File: src/rtl/led_pkg.sv
// Shared constants, level type and saturating level arithmetic for the LED fade driver.
package led_pkg;

   localparam int N_LED    = 4;
   localparam int PWM_BITS = 4;
   localparam int MAX      = (1 << PWM_BITS) - 1;

   localparam logic [N_LED-1:0] LED_ALL_OFF = '1;

   typedef logic [PWM_BITS-1:0] level_t;
   typedef logic [PWM_BITS:0]   level_wide_t;

   localparam level_wide_t MAX_W = level_wide_t'(MAX);

   function automatic level_t sat_add(input level_t a, input level_t b);
      level_wide_t s;
      s = {1'b0, a} + {1'b0, b};
      if (s > MAX_W)
         return level_t'(MAX);
      return s[PWM_BITS-1:0];
   endfunction

   // A borrow out of the extra bit means the result went negative.
   function automatic level_t sat_sub(input level_t a, input level_t b);
      level_wide_t d;
      d = {1'b0, a} - {1'b0, b};
      if (d[PWM_BITS])
         return '0;
      return d[PWM_BITS-1:0];
   endfunction

endpackage

File: src/rtl/led_fade_driver_if.sv
// Pattern-in / LED-out signal bundle of the LED fade driver.
interface led_fade_driver_if;
   import led_pkg::*;

   logic                      en;
   logic [N_LED-1:0]          pattern_n;
   logic [N_LED-1:0]          led_n;
   logic [N_LED*PWM_BITS-1:0] level;
   logic                      period_tick;

   modport master (
      output en,
      output pattern_n,
      input  led_n,
      input  level,
      input  period_tick
   );

   modport slave (
      input  en,
      input  pattern_n,
      output led_n,
      output level,
      output period_tick
   );
endinterface

File: src/rtl/led_fade_channel.sv
// One LED channel: brightness level register with saturating ramp and registered PWM compare.
module led_fade_channel
   import led_pkg::*;
#(
   parameter int ATTACK = 15,
   parameter int DECAY  = 3
) (
   input  logic   clk,
   input  logic   rst_n,
   input  logic   i_en,
   input  logic   i_ramp_tick,
   input  logic   i_sync_n,
   input  level_t i_pwm_cnt,
   output level_t o_level,
   output logic   o_led_n
);

   localparam level_t ATTACK_L = level_t'(ATTACK);
   localparam level_t DECAY_L  = level_t'(DECAY);

   level_t r_level;
   level_t w_level_next;
   logic   r_led_n;
   logic   w_led_n_next;

   always_comb begin
      w_level_next = r_level;
      w_led_n_next = 1'b1;
      if (!i_en) begin
         w_level_next = '0;
      end else begin
         // Compare uses the level of the current period; new level lands at the boundary.
         w_led_n_next = ~(r_level > i_pwm_cnt);
         if (i_ramp_tick)
            w_level_next = i_sync_n ? sat_sub(r_level, DECAY_L)
                                    : sat_add(r_level, ATTACK_L);
      end
   end

   always_ff @(posedge clk or negedge rst_n) begin
      if (!rst_n) begin
         r_level <= '0;
         r_led_n <= 1'b1;
      end else begin
         r_level <= w_level_next;
         r_led_n <= w_led_n_next;
      end
   end

   assign o_level = r_level;
   assign o_led_n = r_led_n;

endmodule

File: src/rtl/led_fade_driver.sv
// LED fade driver top: pattern synchroniser, PWM/period counters and the per-channel fade stages.
module led_fade_driver
   import led_pkg::*;
#(
   parameter int RAMP_DIV = 4,
   parameter int ATTACK   = 15,
   parameter int DECAY    = 3
) (
   input logic              clk,
   input logic              rst_n,
   led_fade_driver_if.slave bus
);

   localparam int PER_W = (RAMP_DIV > 1) ? $clog2(RAMP_DIV) : 1;

   localparam level_t            PWM_LAST = level_t'(MAX - 1);
   localparam logic [PER_W-1:0]  PER_LAST = PER_W'(RAMP_DIV - 1);

   logic [N_LED-1:0] r_sync1;
   logic [N_LED-1:0] r_sync2;
   level_t           r_pwm_cnt;
   logic [PER_W-1:0] r_per_cnt;
   logic             r_period_tick;
   logic             w_pwm_last;
   logic             w_ramp_tick;
   logic [N_LED-1:0] w_led_n;

   // The synchroniser ignores en so a freshly enabled block sees a settled pattern.
   always_ff @(posedge clk or negedge rst_n) begin
      if (!rst_n) begin
         r_sync1 <= LED_ALL_OFF;
         r_sync2 <= LED_ALL_OFF;
      end else begin
         r_sync1 <= bus.pattern_n;
         r_sync2 <= r_sync1;
      end
   end

   assign w_pwm_last  = (r_pwm_cnt == PWM_LAST);
   assign w_ramp_tick = bus.en && w_pwm_last && (r_per_cnt == PER_LAST);

   always_ff @(posedge clk or negedge rst_n) begin
      if (!rst_n) begin
         r_pwm_cnt     <= '0;
         r_per_cnt     <= '0;
         r_period_tick <= 1'b0;
      end else if (!bus.en) begin
         r_pwm_cnt     <= '0;
         r_per_cnt     <= '0;
         r_period_tick <= 1'b0;
      end else begin
         r_period_tick <= w_pwm_last;
         if (w_pwm_last) begin
            r_pwm_cnt <= '0;
            r_per_cnt <= (r_per_cnt == PER_LAST) ? '0 : r_per_cnt + 1'b1;
         end else begin
            r_pwm_cnt <= r_pwm_cnt + 1'b1;
         end
      end
   end

   generate
      for (genvar gi = 0; gi < N_LED; gi++) begin : g_chan
         led_fade_channel #(
            .ATTACK (ATTACK),
            .DECAY  (DECAY)
         ) u_chan (
            .clk         (clk),
            .rst_n       (rst_n),
            .i_en        (bus.en),
            .i_ramp_tick (w_ramp_tick),
            .i_sync_n    (r_sync2[gi]),
            .i_pwm_cnt   (r_pwm_cnt),
            .o_level     (bus.level[gi*PWM_BITS +: PWM_BITS]),
            .o_led_n     (w_led_n[gi])
         );
      end
   endgenerate

   assign bus.led_n       = w_led_n;
   assign bus.period_tick = r_period_tick;

endmodule
File: src/flat_wrapper.sv
// flat-port wrapper written by rule: the top's interface ports become plain ports
module led_fade_driver_flat import led_pkg::*;
#(
   parameter int RAMP_DIV = 4,
   parameter int ATTACK   = 15,
   parameter int DECAY    = 3
)
  (clk, rst_n, bus_en, bus_pattern_n, bus_led_n, bus_level, bus_period_tick);
  led_fade_driver_if bus_i ();
  input logic clk;
  input logic rst_n;
  input wire logic [$bits(bus_i.en)-1:0] bus_en;
  input wire logic [$bits(bus_i.pattern_n)-1:0] bus_pattern_n;
  output wire logic [$bits(bus_i.led_n)-1:0] bus_led_n;
  output wire logic [$bits(bus_i.level)-1:0] bus_level;
  output wire logic [$bits(bus_i.period_tick)-1:0] bus_period_tick;
  assign bus_i.en = bus_en;
  assign bus_i.pattern_n = bus_pattern_n;
  assign bus_led_n = bus_i.led_n;
  assign bus_level = bus_i.level;
  assign bus_period_tick = bus_i.period_tick;
  led_fade_driver #(.RAMP_DIV(RAMP_DIV), .ATTACK(ATTACK), .DECAY(DECAY)) u_core (.clk(clk), .rst_n(rst_n), .bus(bus_i));
endmodule
File: config.mk
export PLATFORM = asap7
export DESIGN_NAME = led_fade_driver_flat
export DESIGN_NICKNAME = d
export VERILOG_FILES = /design/src/rtl/led_pkg.sv /design/src/rtl/led_fade_driver_if.sv /design/src/rtl/led_fade_channel.sv /design/src/rtl/led_fade_driver.sv /design/src/flat_wrapper.sv
export SDC_FILE = /design/constraint.sdc
export NUM_CORES = 1
export LEC_CHECK = 0
export BUFFER_PORTS_ARGS = -buffer_cell BUFx2_ASAP7_75t_R
export CAP_MARGIN = 20
export CORE_ASPECT_RATIO = 0.9
export CORE_MARGIN = 0.5
export CORE_UTILIZATION = 60
export CORNER = BC
export CTS_CLUSTER_SIZE = 8
export DETAILED_ROUTE_END_ITERATION = 12
export GPL_TIMING_DRIVEN = 0
export PLACE_DENSITY = 0.88
export SYNTH_ARGS = -nofsm -noshare
export SYNTH_HDL_FRONTEND = slang
export SYNTH_SLANG_ARGS = --single-unit
File: constraint.sdc
# times in ps, capacitances in fF
create_clock -name clk -period 257 [get_ports clk]
set_input_delay 25.7 -clock clk [delete_from_list [all_inputs] [get_ports clk]]
set_output_delay 25.7 -clock clk [all_outputs]
set_load 2 [all_outputs]
# Yosys cells after proc, flatten, opt, wreduce, memory -nomap -nowiden
# Cells that the tools add are included.
dict set report totals {
  ff_bits 35
  word_cells 103
}
dict set report classes {
  add_sub_neg 10
  order_cmp 8
  eq_ne 4
  n_mux 62
  bitwise 4
  n_reduce_logical 2
}
# op count
set op_table {}
lappend op_table {{$mux 4} 30}
lappend op_table {{$mux 1} 29}
lappend op_table {{$add 4x4->5 const B} 4}
lappend op_table {{$gt 5x4->1 const B} 4}
lappend op_table {{$sub 4x2->5 const B} 4}
lappend op_table {{$gt 4x4->1} 4}
lappend op_table {{$mux 2} 3}
lappend op_table {{$add 4x1->4 const B} 1}
lappend op_table {{$eq 4x4->1 const B} 1}
lappend op_table {{$ne 2x1->1 const B} 2}
lappend op_table {{$not 1->1} 4}
lappend op_table {{$add 2x1->2 const B} 1}
lappend op_table {{$eq 2x2->1 const B} 1}
lappend op_table {{$logic_and 1x1->1} 2}

# Depth between registers and ports, before layout
# Gate-level depths: netlist of run 1.
dict set report depth {
  depth_word 9
  depth_mapped 6
  ltp_nobuf 4
}

# Modules after synthesis
# From an unflattened synthesis of run 1, not the netlist that was laid out.
dict set report hier_totals {
  hier_cells 203
  hier_area_um2 27.469
}
# mod n_inst cells_each area_per_inst_um2
set by_module_without_submodules {}
lappend by_module_without_submodules {led_fade_channel 4 37 4.607}
lappend by_module_without_submodules {led_fade_driver 1 55 9.040}

# Worst setup path after synthesis of run 1
# Ideal clock, no wire load.
dict set report synth_path {
  path_type {reg2reg}
  start {register u_core.r_pwm_cnt[2]}
  end {register u_core.g_chan[1].u_chan.r_level[1]}
  arrival_ps 167.1
  slack_ps 75.2
  stages_incl_launch_ff 7
  period_less_slack_ps 181.8
  path_cell_list {DFFASRHQNx1 > BUFx2 > NOR2x1 > AND4x1 > BUFx2 > OA21x2 > OA21x2}
}
dict set report synth_between {
  elab_chain_cells 4
}
# element line_no
set synth_lines {}
lappend synth_lines {{start: declaration} led_fade_driver.sv:21} ;# level_t r_pwm_cnt;
lappend synth_lines {{start signal: assignment} led_fade_driver.sv:57} ;# r_pwm_cnt <= r_pwm_cnt + 1'b1;
lappend synth_lines {{$eq 4x4->1} led_fade_driver.sv:39} ;# assign w_pwm_last = (r_pwm_cnt == PWM_LAST);
lappend synth_lines {{$logic_and 1x1->1 (2 in series)} led_fade_driver.sv:40} ;# assign w_ramp_tick = bus.en && w_pwm_last && (r_per_cnt == PER_LAST);
lappend synth_lines {{$ne 2x1->1 (no source line)} -}
lappend synth_lines {{end signal: assignment} led_fade_channel.sv:45} ;# r_level <= w_level_next;
lappend synth_lines {{end: declaration} led_fade_channel.sv:21} ;# level_t r_level;
# No other way between the ends.
# A chain may end at the register's enable or synchronous reset.

# Final worst setup path of run 1
# Same ends and word-level chain as after synthesis.

==> flow_metrics.env, run 1 <==
export IMPL_outcome="complete, no violations"
export IMPL_rrSetupSlack_ps=55
export IMPL_clockBufferDepth=2
export IMPL_intPower_w=0.000214
export IMPL_numCtsBuffers=5
export IMPL_crit_path_top_delay_cell="DFFASRHQNx1"
export IMPL_cts_tree="built"
export IMPL_nets=280
export IMPL_wl_m2_um=167
export IMPL_clkLatencyLatePin_ps=38
export IMPL_p_seq_share_pct=45.1
export IMPL_n_antenna_cell=0
export IMPL_route_detailed_drc=0
export IMPL_fin_skew_ps=2.65
export IMPL_place_gp_congestion=0.557
export IMPL_viasPerCell=6.30
export IMPL_cap_violations=0
export IMPL_io_pins=28
export IMPL_cts_sink_count=35
export IMPL_path_cells="BUFx2 > NOR2x1 > AND4x1 > BUFx2 > OA21x2 > OA21x2"
export IMPL_area_delta_synth_final_pct=22.4
export IMPL_grt_usage_pct=10.5
export IMPL_layout_drive_gt1_share_pct=43.8
export IMPL_switching_share_pct=29.9
export IMPL_worstSetupStartpoint="u_core.r_pwm_cnt[2]"
export IMPL_p_clk_share_pct=43.8
export IMPL_grt_max_degree=36
export IMPL_ys_warn_count=1
export IMPL_final_area_sq_um=33.7
export IMPL_synth_async_sr_flop_share_pct=100
export IMPL_num_vias=2016
export IMPL_firstDrtPassIters=3
export IMPL_r2r_end="u_core.g_chan[1].u_chan.o_level[1]"
export IMPL_peakVddDrop_mv=3.65
export IMPL_final_util_pct=76.8
export IMPL_criticalPathCategory="register to register"
export IMPL_synth_seq_cells=35
export IMPL_slew_violations=0
export IMPL_coreArea_sq_um=43.9
export IMPL_reg2regPathDepth=6
export IMPL_synthDistinctLibCells=21
export IMPL_htree_levels=2
export IMPL_period_needed_ps=202
export IMPL_syn_instance_count=197
export IMPL_grt_pass1_vias=1817
export IMPL_grt_pass1_wl_um=808
export IMPL_p_total_w=0.000305
export IMPL_start_kind="register"
export IMPL_fin_crit_sh_pct=78.6
export IMPL_drtIter0Drc=14
export IMPL_ys_flop_type="DFFASRHQNx1"
export IMPL_path_max_fanout=10
export IMPL_wl_um=481
export IMPL_wl_per_cell_um=1.50
export IMPL_critPathMaxStageDelay_ps=45
export IMPL_port_buffers=27
export IMPL_die_h_um=7.43
export IMPL_dr_wl_m3_um=248
export IMPL_worst_pin_slew_ps=125
export IMPL_final_antenna_net_count=0
export IMPL_setup_viol=0
export IMPL_ys_seq_area_share_pct=48.1
export IMPL_combPwrFrac_pct=11.1
export IMPL_critPathArrivalTime_ps=228
export IMPL_p_switching_w=0.0000913
export IMPL_reg2reg_from="u_core.r_pwm_cnt[2]"
export IMPL_grt_ovfl_total=0
export IMPL_syn_cell_area_sq_um=27.6
export IMPL_wl_m4_um=53
export IMPL_fmax_ghz=4.95
export IMPL_hold_slack_ps=7.67
export IMPL_tns_ps=0
export IMPL_path_clk_slew_ps=23
export IMPL_cp_data_required_time_ps=283
export IMPL_root_buffer="BUFx2"
export IMPL_hold_violations=0
export IMPL_setup_worst_path_end_class="register"
export IMPL_cts_setup_buffers=0
export IMPL_die_area_sq_um=60.5
export IMPL_p_leak_nw=19.3
export IMPL_synth_avg_cell_area_sq_um=0.140
export IMPL_power_density_nw_per_um2=9050
export IMPL_worstHoldPathType="input port to asynchronous set/reset pin"
export IMPL_die_w_um=8.15
export IMPL_relSlewSlack_pct=60.9
export IMPL_rsz0062_at_grt="false"
export IMPL_dpl_hpwl_um=342
export IMPL_place_area_sq_um=32.4
export IMPL_initial_utilization_pct=62.8
export IMPL_rows=23
==> worst max-delay path, delay by kind of cell (launching register included) <==
family	cells	cell delay [ps]
simple gates	2	53
buf+inv	2	56
compound gates	2	34
flops	1	44
==> power groups by stage <==
stage	clock [W]	sequential (W)	combinational [W]
5_1_grt	0.000140	0.000138	0.0000356
3_3_place_gp	0	0.000142	0.0000305
2_1_floorplan	0	0.000142	0.0000221
6_report	0.000134	0.000138	0.0000338
3_5_place_dp	0	0.000142	0.0000308
4_1_cts	0.000134	0.000138	0.0000335
==> routing by layer <==
| layer | track usage, % | part of all wire [%] | vias up |
|---|---|---|---|
| M1 | - | - | 771 |
| M2 | 23.9 | 35 | 1093 |
| M3 | 21.1 | 52 | 132 |
| M4 | 3.33 | 11 | 20 |
| M5 | 3.38 | 2.7 | 0 |
| M6 | 0 | 0 | 0 |
| M7 | 0 | 0 | - |
==> flip-flops by register name, indices dropped and copies added (netlist names) <==
name / flops
u_core.bus.period_tick: 1
u_core.g_chan.u_chan.o_led_n: 4
u_core.g_chan.u_chan.o_level: 16
u_core.r_per_cnt: 2
u_core.r_pwm_cnt: 4
u_core.r_sync1: 4
u_core.r_sync2: 4
==> timing repair <==
item,4_1_cts,5_1_grt
hold buffers,8,0
hold endpoints to repair,4,0
resized for setup,0,0
==> layout make-up <==
class / count / area [sq um]
sequential: 35 / 13.3
multi-input combinational: 119 / 11.9
fill: 233 / 10.2
timing repair buffer: 35 / 2.55
tie: 35 / 1.53
tap: 46 / 1.34
inverter: 29 / 1.27
buffer: 13 / 1.09
clock buffer: 8 / 0.787
==> cells by family after synthesis <==
kind of cell	Yosys count	share of synthesized area, %
compound gates	74	28.1
simple gates	43	13.9
buf+inv	42	8.57
flops	35	48.1
xor+xnor	2	1.16
other cells	1	0.159
==> layout by cell type, fill, tap and decap left out <==
master / count
OR5x2: 1
AO21x1: 13
DFFASRHQNx1: 35
XOR2x2: 2
OR2x2: 1
AOI21x1: 2
AND4x1: 1
NOR2x1: 10
BUFx2: 52
BUFx6f: 2
TIEHIx1: 35
OA211x2: 12
OA22x2: 1
INVx1: 29
AND3x1: 8
OA21x2: 37
NAND2x1: 6
AND2x2: 10
BUFx8: 2
AO22x1: 1
OAI21x1: 8
OR3x1: 6
==> per-stage QoR <==
| step | cells | setup WS [ps] |
|---|---|---|
| floorplan | 231 | 75.2 |
| global route | 320 | 47.8 |
| global placement | 304 | 59.4 |
| CTS | 320 | 53.9 |
| detailed placement | 304 | 58.6 |
| finish | 320 | 54.9 |
==> worst max path at each step <==
stage,end,slack (ps),cells after the start
detailed placement,u_core.g_chan[1].u_chan.o_level[1],59,6
finish,u_core.g_chan[1].u_chan.o_level[1],55,6
global placement,u_core.g_chan[1].u_chan.o_level[2],59,6
CTS,u_core.g_chan[1].u_chan.o_level[1],54,6
floorplan,u_core.g_chan[1].u_chan.o_level[1],75,6
global route,u_core.g_chan[1].u_chan.o_level[1],48,6
==> Yosys cell counts, types with 2 or more instances <==
cell type | number | area share, %
OAI21x1 | 8 | 3.4
AND2x2 | 10 | 3.2
DFFASRHQNx1 | 35 | 48
AO21x1 | 13 | 4.1
AOI21x1 | 2 | 0.85
NOR2x1 | 10 | 3.2
OA21x2 | 37 | 14
OA211x2 | 12 | 5.1
OR3x1 | 6 | 1.9
INVx1 | 29 | 4.6
AND3x1 | 8 | 2.5
XOR2x2 | 2 | 1.2
BUFx6f | 2 | 1.1
NAND2x1 | 6 | 1.9
BUFx2 | 11 | 2.9
(Power assumes the default switching activity.)
==> run 2: changes to the inputs <==
--- a/config.mk
+++ b/config.mk
@@ -9,12 +9,12 @@
 export CAP_MARGIN = 20
 export CORE_ASPECT_RATIO = 0.9
 export CORE_MARGIN = 0.5
-export CORE_UTILIZATION = 60
+export CORE_UTILIZATION = 52
 export CORNER = BC
 export CTS_CLUSTER_SIZE = 8
 export DETAILED_ROUTE_END_ITERATION = 12
 export GPL_TIMING_DRIVEN = 0
-export PLACE_DENSITY = 0.88
+export PLACE_DENSITY = 0.81
 export SYNTH_ARGS = -nofsm -noshare
 export SYNTH_HDL_FRONTEND = slang
 export SYNTH_SLANG_ARGS = --single-unit
==> constraint.sdc (replaced) <==
# times in ps, capacitances in fF
create_clock -name clk -period 180 [get_ports clk]
set_input_delay 18 -clock clk [delete_from_list [all_inputs] [get_ports clk]]
set_output_delay 18 -clock clk [all_outputs]
set_load 2 [all_outputs]
==> flow_metrics.env, run 2 (same netlist as run 1, synthesis figures left out) <==
export IMPL_place_gp_congestion=0.530
export IMPL_criticalPathCategory="register to register"
export IMPL_hold_path_end="u_core.r_pwm_cnt[2]"
export IMPL_worstHoldPathType="input port to register"
export IMPL_dpl_hpwl_um=347
export IMPL_drtIter0Drc=19
export IMPL_path_max_fanout=8
export IMPL_setup_viol=7
export IMPL_reg2regPathDepth=6
export IMPL_path_clk_slew_ps=24
export IMPL_io_pins=28
export IMPL_cap_violations=0
export IMPL_route_detailed_drc=0
export IMPL_area_delta_synth_final_pct=27.2
export IMPL_peakVddDrop_mv=3.54
export IMPL_outcome="complete, but fails checks"
export IMPL_port_buffers=27
export IMPL_initial_utilization_pct=53.6
export IMPL_largest_reg_flops=16
export IMPL_cts_sink_count=35
export IMPL_num_vias=2034
export IMPL_combPwrFrac_pct=12.1
export IMPL_relSlewSlack_pct=61.3
export IMPL_p_seq_share_pct=44.6
export IMPL_r2r_end="u_core.g_chan[0].u_chan.o_level[1]"
export IMPL_die_h_um=7.91
export IMPL_clkLatencyLatePin_ps=37
export IMPL_rows=25
export IMPL_reg2reg_from="u_core.r_pwm_cnt[1]"
export IMPL_grt_ovfl_total=0
export IMPL_finalWorstSetupSlack_ps=-3.83
export IMPL_final_common_cell="BUFx2"
export IMPL_final_antenna_net_count=0
export IMPL_grt_usage_pct=9.70
export IMPL_crit_buf_inv=2
export IMPL_die_w_um=8.68
export IMPL_rrSetupSlack_ps=-4
export IMPL_clockBufferDepth=2
export IMPL_path_delay_family="simple AND/OR/NAND/NOR gates"
export IMPL_wl_per_cell_um=1.49
export IMPL_violations="negative setup slack"
export IMPL_p_switching_w=0.000131
export IMPL_viasPerCell=6.04
export IMPL_grt_max_degree=36
export IMPL_layout_drive_gt1_share_pct=46.7
export IMPL_place_area_sq_um=32.5
export IMPL_period_needed_ps=184
export IMPL_crit_path_top_delay_cell="OR5x2"
export IMPL_path_cells="BUFx6f > OR2x2 > OR5x2 > BUFx6f > OA21x2 > OA21x2"
export IMPL_worst_pin_slew_ps=124
export IMPL_n_antenna_cell=0
export IMPL_fin_crit_sh_pct=102
export IMPL_nets=293
export IMPL_worstSetupStartpoint="u_core.r_pwm_cnt[1]"
export IMPL_critPathMaxStageDelay_ps=46
export IMPL_power_density_nw_per_um2=12600
export IMPL_htree_levels=2
export IMPL_hold_start="bus_en"
export IMPL_grt_pass1_vias=1916
export IMPL_firstDrtPassIters=2
export IMPL_tns_ps=-19.9
export IMPL_critPathArrivalTime_ps=219
export IMPL_setup_worst_path_end_class="register"
export IMPL_rsz0062_at_grt="true"
export IMPL_intPower_w=0.000310
export IMPL_root_buffer="BUFx2"
export IMPL_die_area_sq_um=68.6
export IMPL_p_leak_nw=20.8
export IMPL_slew_violations=0
export IMPL_switching_share_pct=29.7
export IMPL_coreArea_sq_um=51.4
export IMPL_layout_common_cells="BUFx2, OA21x2, DFFASRHQNx1, TIEHIx1, INVx1"
export IMPL_final_util_pct=68.3
export IMPL_grt_pass1_wl_um=817
export IMPL_wl_um=501
export IMPL_hold_violations=0
export IMPL_numCtsBuffers=5
export IMPL_fin_skew_ps=2.68
export IMPL_start_kind="register"
export IMPL_fmax_ghz=5.44
export IMPL_p_clk_share_pct=43.2
export IMPL_holdPathStages=3
export IMPL_cp_data_required_time_ps=215
export IMPL_cts_tree="built"
export IMPL_final_area_sq_um=35.1
[run 2: changes by cell type in the layout (fill, tap and decap cells not counted), sizes merged]
cell,delta
BUF,+13
[run 2: metrics by stage]
step                      hold slack [ps]  setup WS (ps)  power, W  std cells
after detailed placement             19.1          -15.4  0.000247        308
after global placement               19.0          -15.1  0.000247        308
after global routing                 3.80          -7.67  0.000453        337
final                                4.45          -3.83  0.000441        337
after CTS                            1.74          -9.20  0.000441        330
after floorplan                     -7.79          0.973  0.000234        231
[run 2: what timing repair did]
action	in CTS	in global routing
gates resized for setup	6	1
cloned	1	1
hold buffers	12	1
setup buffers	1	5
pin swaps	8	5
endpoints found under the hold margin	4	4
endpoints found under the setup margin	15	14
[run 2: worst max path at each step]
stage	to	depth (start not counted)
final	u_core.g_chan[0].u_chan.o_level[1]	6
after global routing	u_core.g_chan[0].u_chan.o_level[1]	6
after CTS	u_core.g_chan[3].u_chan.o_level[2]	6
after detailed placement	u_core.g_chan[2].u_chan.o_level[2]	6
after global placement	u_core.g_chan[2].u_chan.o_level[2]	6
after floorplan	u_core.g_chan[2].u_chan.o_level[2]	6
[run 2: power groups by stage]
stage	Clock [W]	Sequential, W	Combinational (W)
global placement	0	0.000203	0.0000437
detailed placement	0	0.000203	0.0000442
finish	0.000191	0.000197	0.0000534
floorplan	0	0.000202	0.0000316
CTS	0.000192	0.000197	0.0000514
global route	0.000200	0.000197	0.0000564
[run 2: metal layers]
layer  part of all wire [%]  global-route usage, %  routed length (um)
M2                       35                   20.2                 173
M3                       51                   20.9                 258
M4                       11                   3.15                  54
M5                      2.8                   2.97                  14
M6                        0                      0                   0
M7                        0                      0                   0
[run 2: tightest hold or removal path, delay by kind of cell]
kind	cells	cell delay (ps)
AOI/OAI and AO/OA	1	8
buffers and inverters	2	30
[run 2: area by class of cell]
type                            instances  area [sq um]
Sequential cell                        35          13.3
Inverter                               29          1.27
Timing Repair Buffer                   48          3.66
Multi-Input combinational cell        119          11.9
Fill cell                             275          16.3
Buffer                                 13          1.20
Tap cell                               50          1.46
Clock buffer                            8         0.787
Tie cell                               35          1.53
==> run 3: changes to the inputs <==
--- a/config.mk
+++ b/config.mk
@@ -5,16 +5,18 @@
 export SDC_FILE = /design/constraint.sdc
 export NUM_CORES = 1
 export LEC_CHECK = 0
-export BUFFER_PORTS_ARGS = -buffer_cell BUFx2_ASAP7_75t_R
 export CAP_MARGIN = 20
 export CORE_ASPECT_RATIO = 0.9
 export CORE_MARGIN = 0.5
-export CORE_UTILIZATION = 52
+export CORE_UTILIZATION = 56
 export CORNER = BC
 export CTS_CLUSTER_SIZE = 8
 export DETAILED_ROUTE_END_ITERATION = 12
+export DONT_BUFFER_PORTS = 1
 export GPL_TIMING_DRIVEN = 0
 export PLACE_DENSITY = 0.81
 export SYNTH_ARGS = -nofsm -noshare
 export SYNTH_HDL_FRONTEND = slang
+export SYNTH_HIERARCHICAL = 1
+export SYNTH_MINIMUM_KEEP_SIZE = 0
 export SYNTH_SLANG_ARGS = --single-unit
==> flow_metrics.env, run 3 <==
export IMPL_cap_violations=0
export IMPL_grt_max_degree=36
export IMPL_synth_top_area_share_pct=48.3
export IMPL_fin_crit_sh_pct=106
export IMPL_synth_seq_cells=35
export IMPL_largest_reg_flops=16
export IMPL_p_seq_share_pct=44.0
export IMPL_cp_data_required_time_ps=214
export IMPL_crit_path_top_delay_cell="DFFASRHQNx1"
export IMPL_fin_skew_ps=3.16
export IMPL_wl_per_cell_um=1.56
export IMPL_num_vias=2047
export IMPL_root_buffer="BUFx2"
export IMPL_drtIter0Drc=35
export IMPL_top_layer="M5"
export IMPL_grt_usage_pct=10.6
export IMPL_synth_async_sr_flop_share_pct=100
export IMPL_clockBufferDepth=2
export IMPL_ys_warn_count=37
export IMPL_dr_wl_m3_um=251
export IMPL_grt_pass1_wl_um=835
export IMPL_start_kind="register"
export IMPL_final_util_pct=71.7
export IMPL_htree_levels=2
export IMPL_finalWorstSetupSlack_ps=-10.7
export IMPL_synthDistinctLibCells=25
export IMPL_fmax_ghz=5.24
export IMPL_worstHoldPathType="input port to register"
export IMPL_tns_ps=-82.5
export IMPL_cts_tree="built"
export IMPL_firstDrtPassIters=3
export IMPL_n_antenna_cell=0
export IMPL_rsz0062_at_grt="true"
export IMPL_period_needed_ps=191
export IMPL_layout_drive_gt1_share_pct=36.6
export IMPL_initial_utilization_pct=58.1
export IMPL_wl_um=501
export IMPL_grt_ovfl_total=0
export IMPL_p_switching_w=0.000130
export IMPL_die_h_um=7.64
export IMPL_synth_area_leader_cell="DFFASRHQNx1"
export IMPL_final_antenna_net_count=0
export IMPL_area_sequential_sq_um=13.3
export IMPL_die_w_um=8.38
export IMPL_route_detailed_drc=0
export IMPL_wl_m2_um=185
export IMPL_layout_common_cells="INVx1, DFFASRHQNx1, TIEHIx1"
export IMPL_dpl_hpwl_um=304
export IMPL_io_pins=28
export IMPL_worst_pin_slew_ps=122
export IMPL_combPwrFrac_pct=12.3
export IMPL_area_delta_synth_final_pct=23.2
export IMPL_p_leak_nw=17.9
export IMPL_setup_viol=9
export IMPL_netlist_top_cells_area="DFFASRHQNx1, INVx1, AO21x1"
export IMPL_ys_seq_area_share_pct=48.3
export IMPL_syn_instance_count=203
export IMPL_violations="negative hold slack, negative setup slack"
export IMPL_place_gp_congestion=0.499
export IMPL_hold_violations=14
export IMPL_cts_sink_count=35
export IMPL_synth_avg_cell_area_sq_um=0.135
export IMPL_final_area_sq_um=33.9
export IMPL_final_common_cell="INVx1"
export IMPL_path_cells="BUFx6f > NOR3x2 > AND3x4 > AND3x4 > INVx4 > AO21x1 > AO22x1 > AO21x1"
export IMPL_critPathArrivalTime_ps=225
export IMPL_grt_pass1_vias=1871
export IMPL_numCtsBuffers=5
export IMPL_synth_common_cells="INVx1, DFFASRHQNx1, AO21x1, OA21x2"
export IMPL_outcome="complete, but fails checks"
export IMPL_viasPerCell=6.38
export IMPL_intPower_w=0.000314
export IMPL_yosysMostFrequentCell="INVx1"
export IMPL_peakVddDrop_mv=3.06
export IMPL_coreArea_sq_um=47.2
export IMPL_rows=24
export IMPL_criticalPathCategory="register to register"
export IMPL_path_clk_slew_ps=24
export IMPL_setup_worst_path_end_class="register"
export IMPL_placedCellCount=281
export IMPL_port_buffers=0
export IMPL_place_area_sq_um=30.4
export IMPL_p_clk_share_pct=43.7
export IMPL_switching_share_pct=29.3
export IMPL_wl_m4_um=55
export IMPL_fillers=264
export IMPL_hold_slack_ps=-23.7
export IMPL_critPathMaxStageDelay_ps=45
export IMPL_final_cells=321
export IMPL_nets=280
export IMPL_path_max_fanout=5
export IMPL_multi_input_area_sq_um=12.0
export IMPL_syn_cell_area_sq_um=27.5
export IMPL_slew_violations=0
export IMPL_power_density_nw_per_um2=13100
export IMPL_ys_flop_type="DFFASRHQNx1"
export IMPL_relSlewSlack_pct=61.7
export IMPL_die_area_sq_um=64.1
export IMPL_clkLatencyLatePin_ps=38
[run 3: logic make-up after synthesis]
family                   synth area share [%]
AND/OR/NAND/NOR                          16.7
buffers and inverters                    8.76
other                                   0.796
XOR/XNOR                                0.584
AO/OA/AOI/OAI                            21.1
flip-flops                               48.3
adder cells (fa/ha/maj)                  3.82
[run 3: area by class of cell]
type                       instances  share of cell area [%]
sequential                        35                    39.2
clock buffer                       7                    2.28
tie                               35                    4.52
timing repair buffer              31                    6.89
multi-input combinational        115                    35.4
inverter                          47                    6.63
buffer                             3                   0.947
tap                               48                    4.13
[run 3: worst paths after layout]
check,start,end,slack (ps),cells past startpoint
min in group asynchronous,rst_n,u_core/g_chan[2].u_chan/o_level[1],-2,1
setup reg to reg,u_core/r_pwm_cnt[1],u_core/g_chan[3].u_chan/o_level[2],-11,8
setup / recovery,u_core/r_pwm_cnt[1],u_core/g_chan[3].u_chan/o_level[2],-11,8
max in group asynchronous,rst_n,u_core/g_chan[0].u_chan/o_led_n,128,1
hold / removal,bus_en,u_core/g_chan[1].u_chan/o_level[1],-24,1
hold reg to reg,u_core/r_sync1[3],u_core/r_sync2[3],31,1
[run 3: power by group through the flow]
stage / clock network, W / registers [W] / logic (W)
floorplan: 0 / 0.000202 / 0.0000303
global placement: 0 / 0.000202 / 0.0000323
detailed placement: 0 / 0.000202 / 0.0000325
CTS: 0.000195 / 0.000195 / 0.0000535
global route: 0.000203 / 0.000196 / 0.0000575
finish: 0.000194 / 0.000195 / 0.0000548
[run 3: what timing repair did]
item                       CTS  global route
hold buffers                25             1
setup buffers                5             0
gates resized for setup      4             0
hold endpoints to repair    64            13
gates cloned                 2             0
setup endpoints to repair   16            15
pin swaps                    1             4
[run 3: through the flow]
stage / total power, W / hold slack, ps / setup WS (ps)
4_1_cts: 0.000443 / -23.8 / -9.12
2_1_floorplan: 0.000232 / -7.79 / -11.7
3_5_place_dp: 0.000235 / -4.54 / -22.0
6_report: 0.000445 / -23.7 / -10.7
5_1_grt: 0.000456 / -25.0 / -14.6
3_3_place_gp: 0.000234 / -4.14 / -22.8
[run 3: critical path: cells and delay by family (launching register included)]
family | cells | cell delay (ps)
compound gates | 3 | 49
simple gates | 3 | 64
buf+inv | 2 | 26
flops | 1 | 45
[run 3: per-layer routing]
layer / vias up / global-route usage, %
M7: - / 0
M6: 0 / 0
M5: 0 / 1.77
M4: 16 / 3.91
M3: 143 / 21.7
M2: 1118 / 24.3
M1: 770 / -
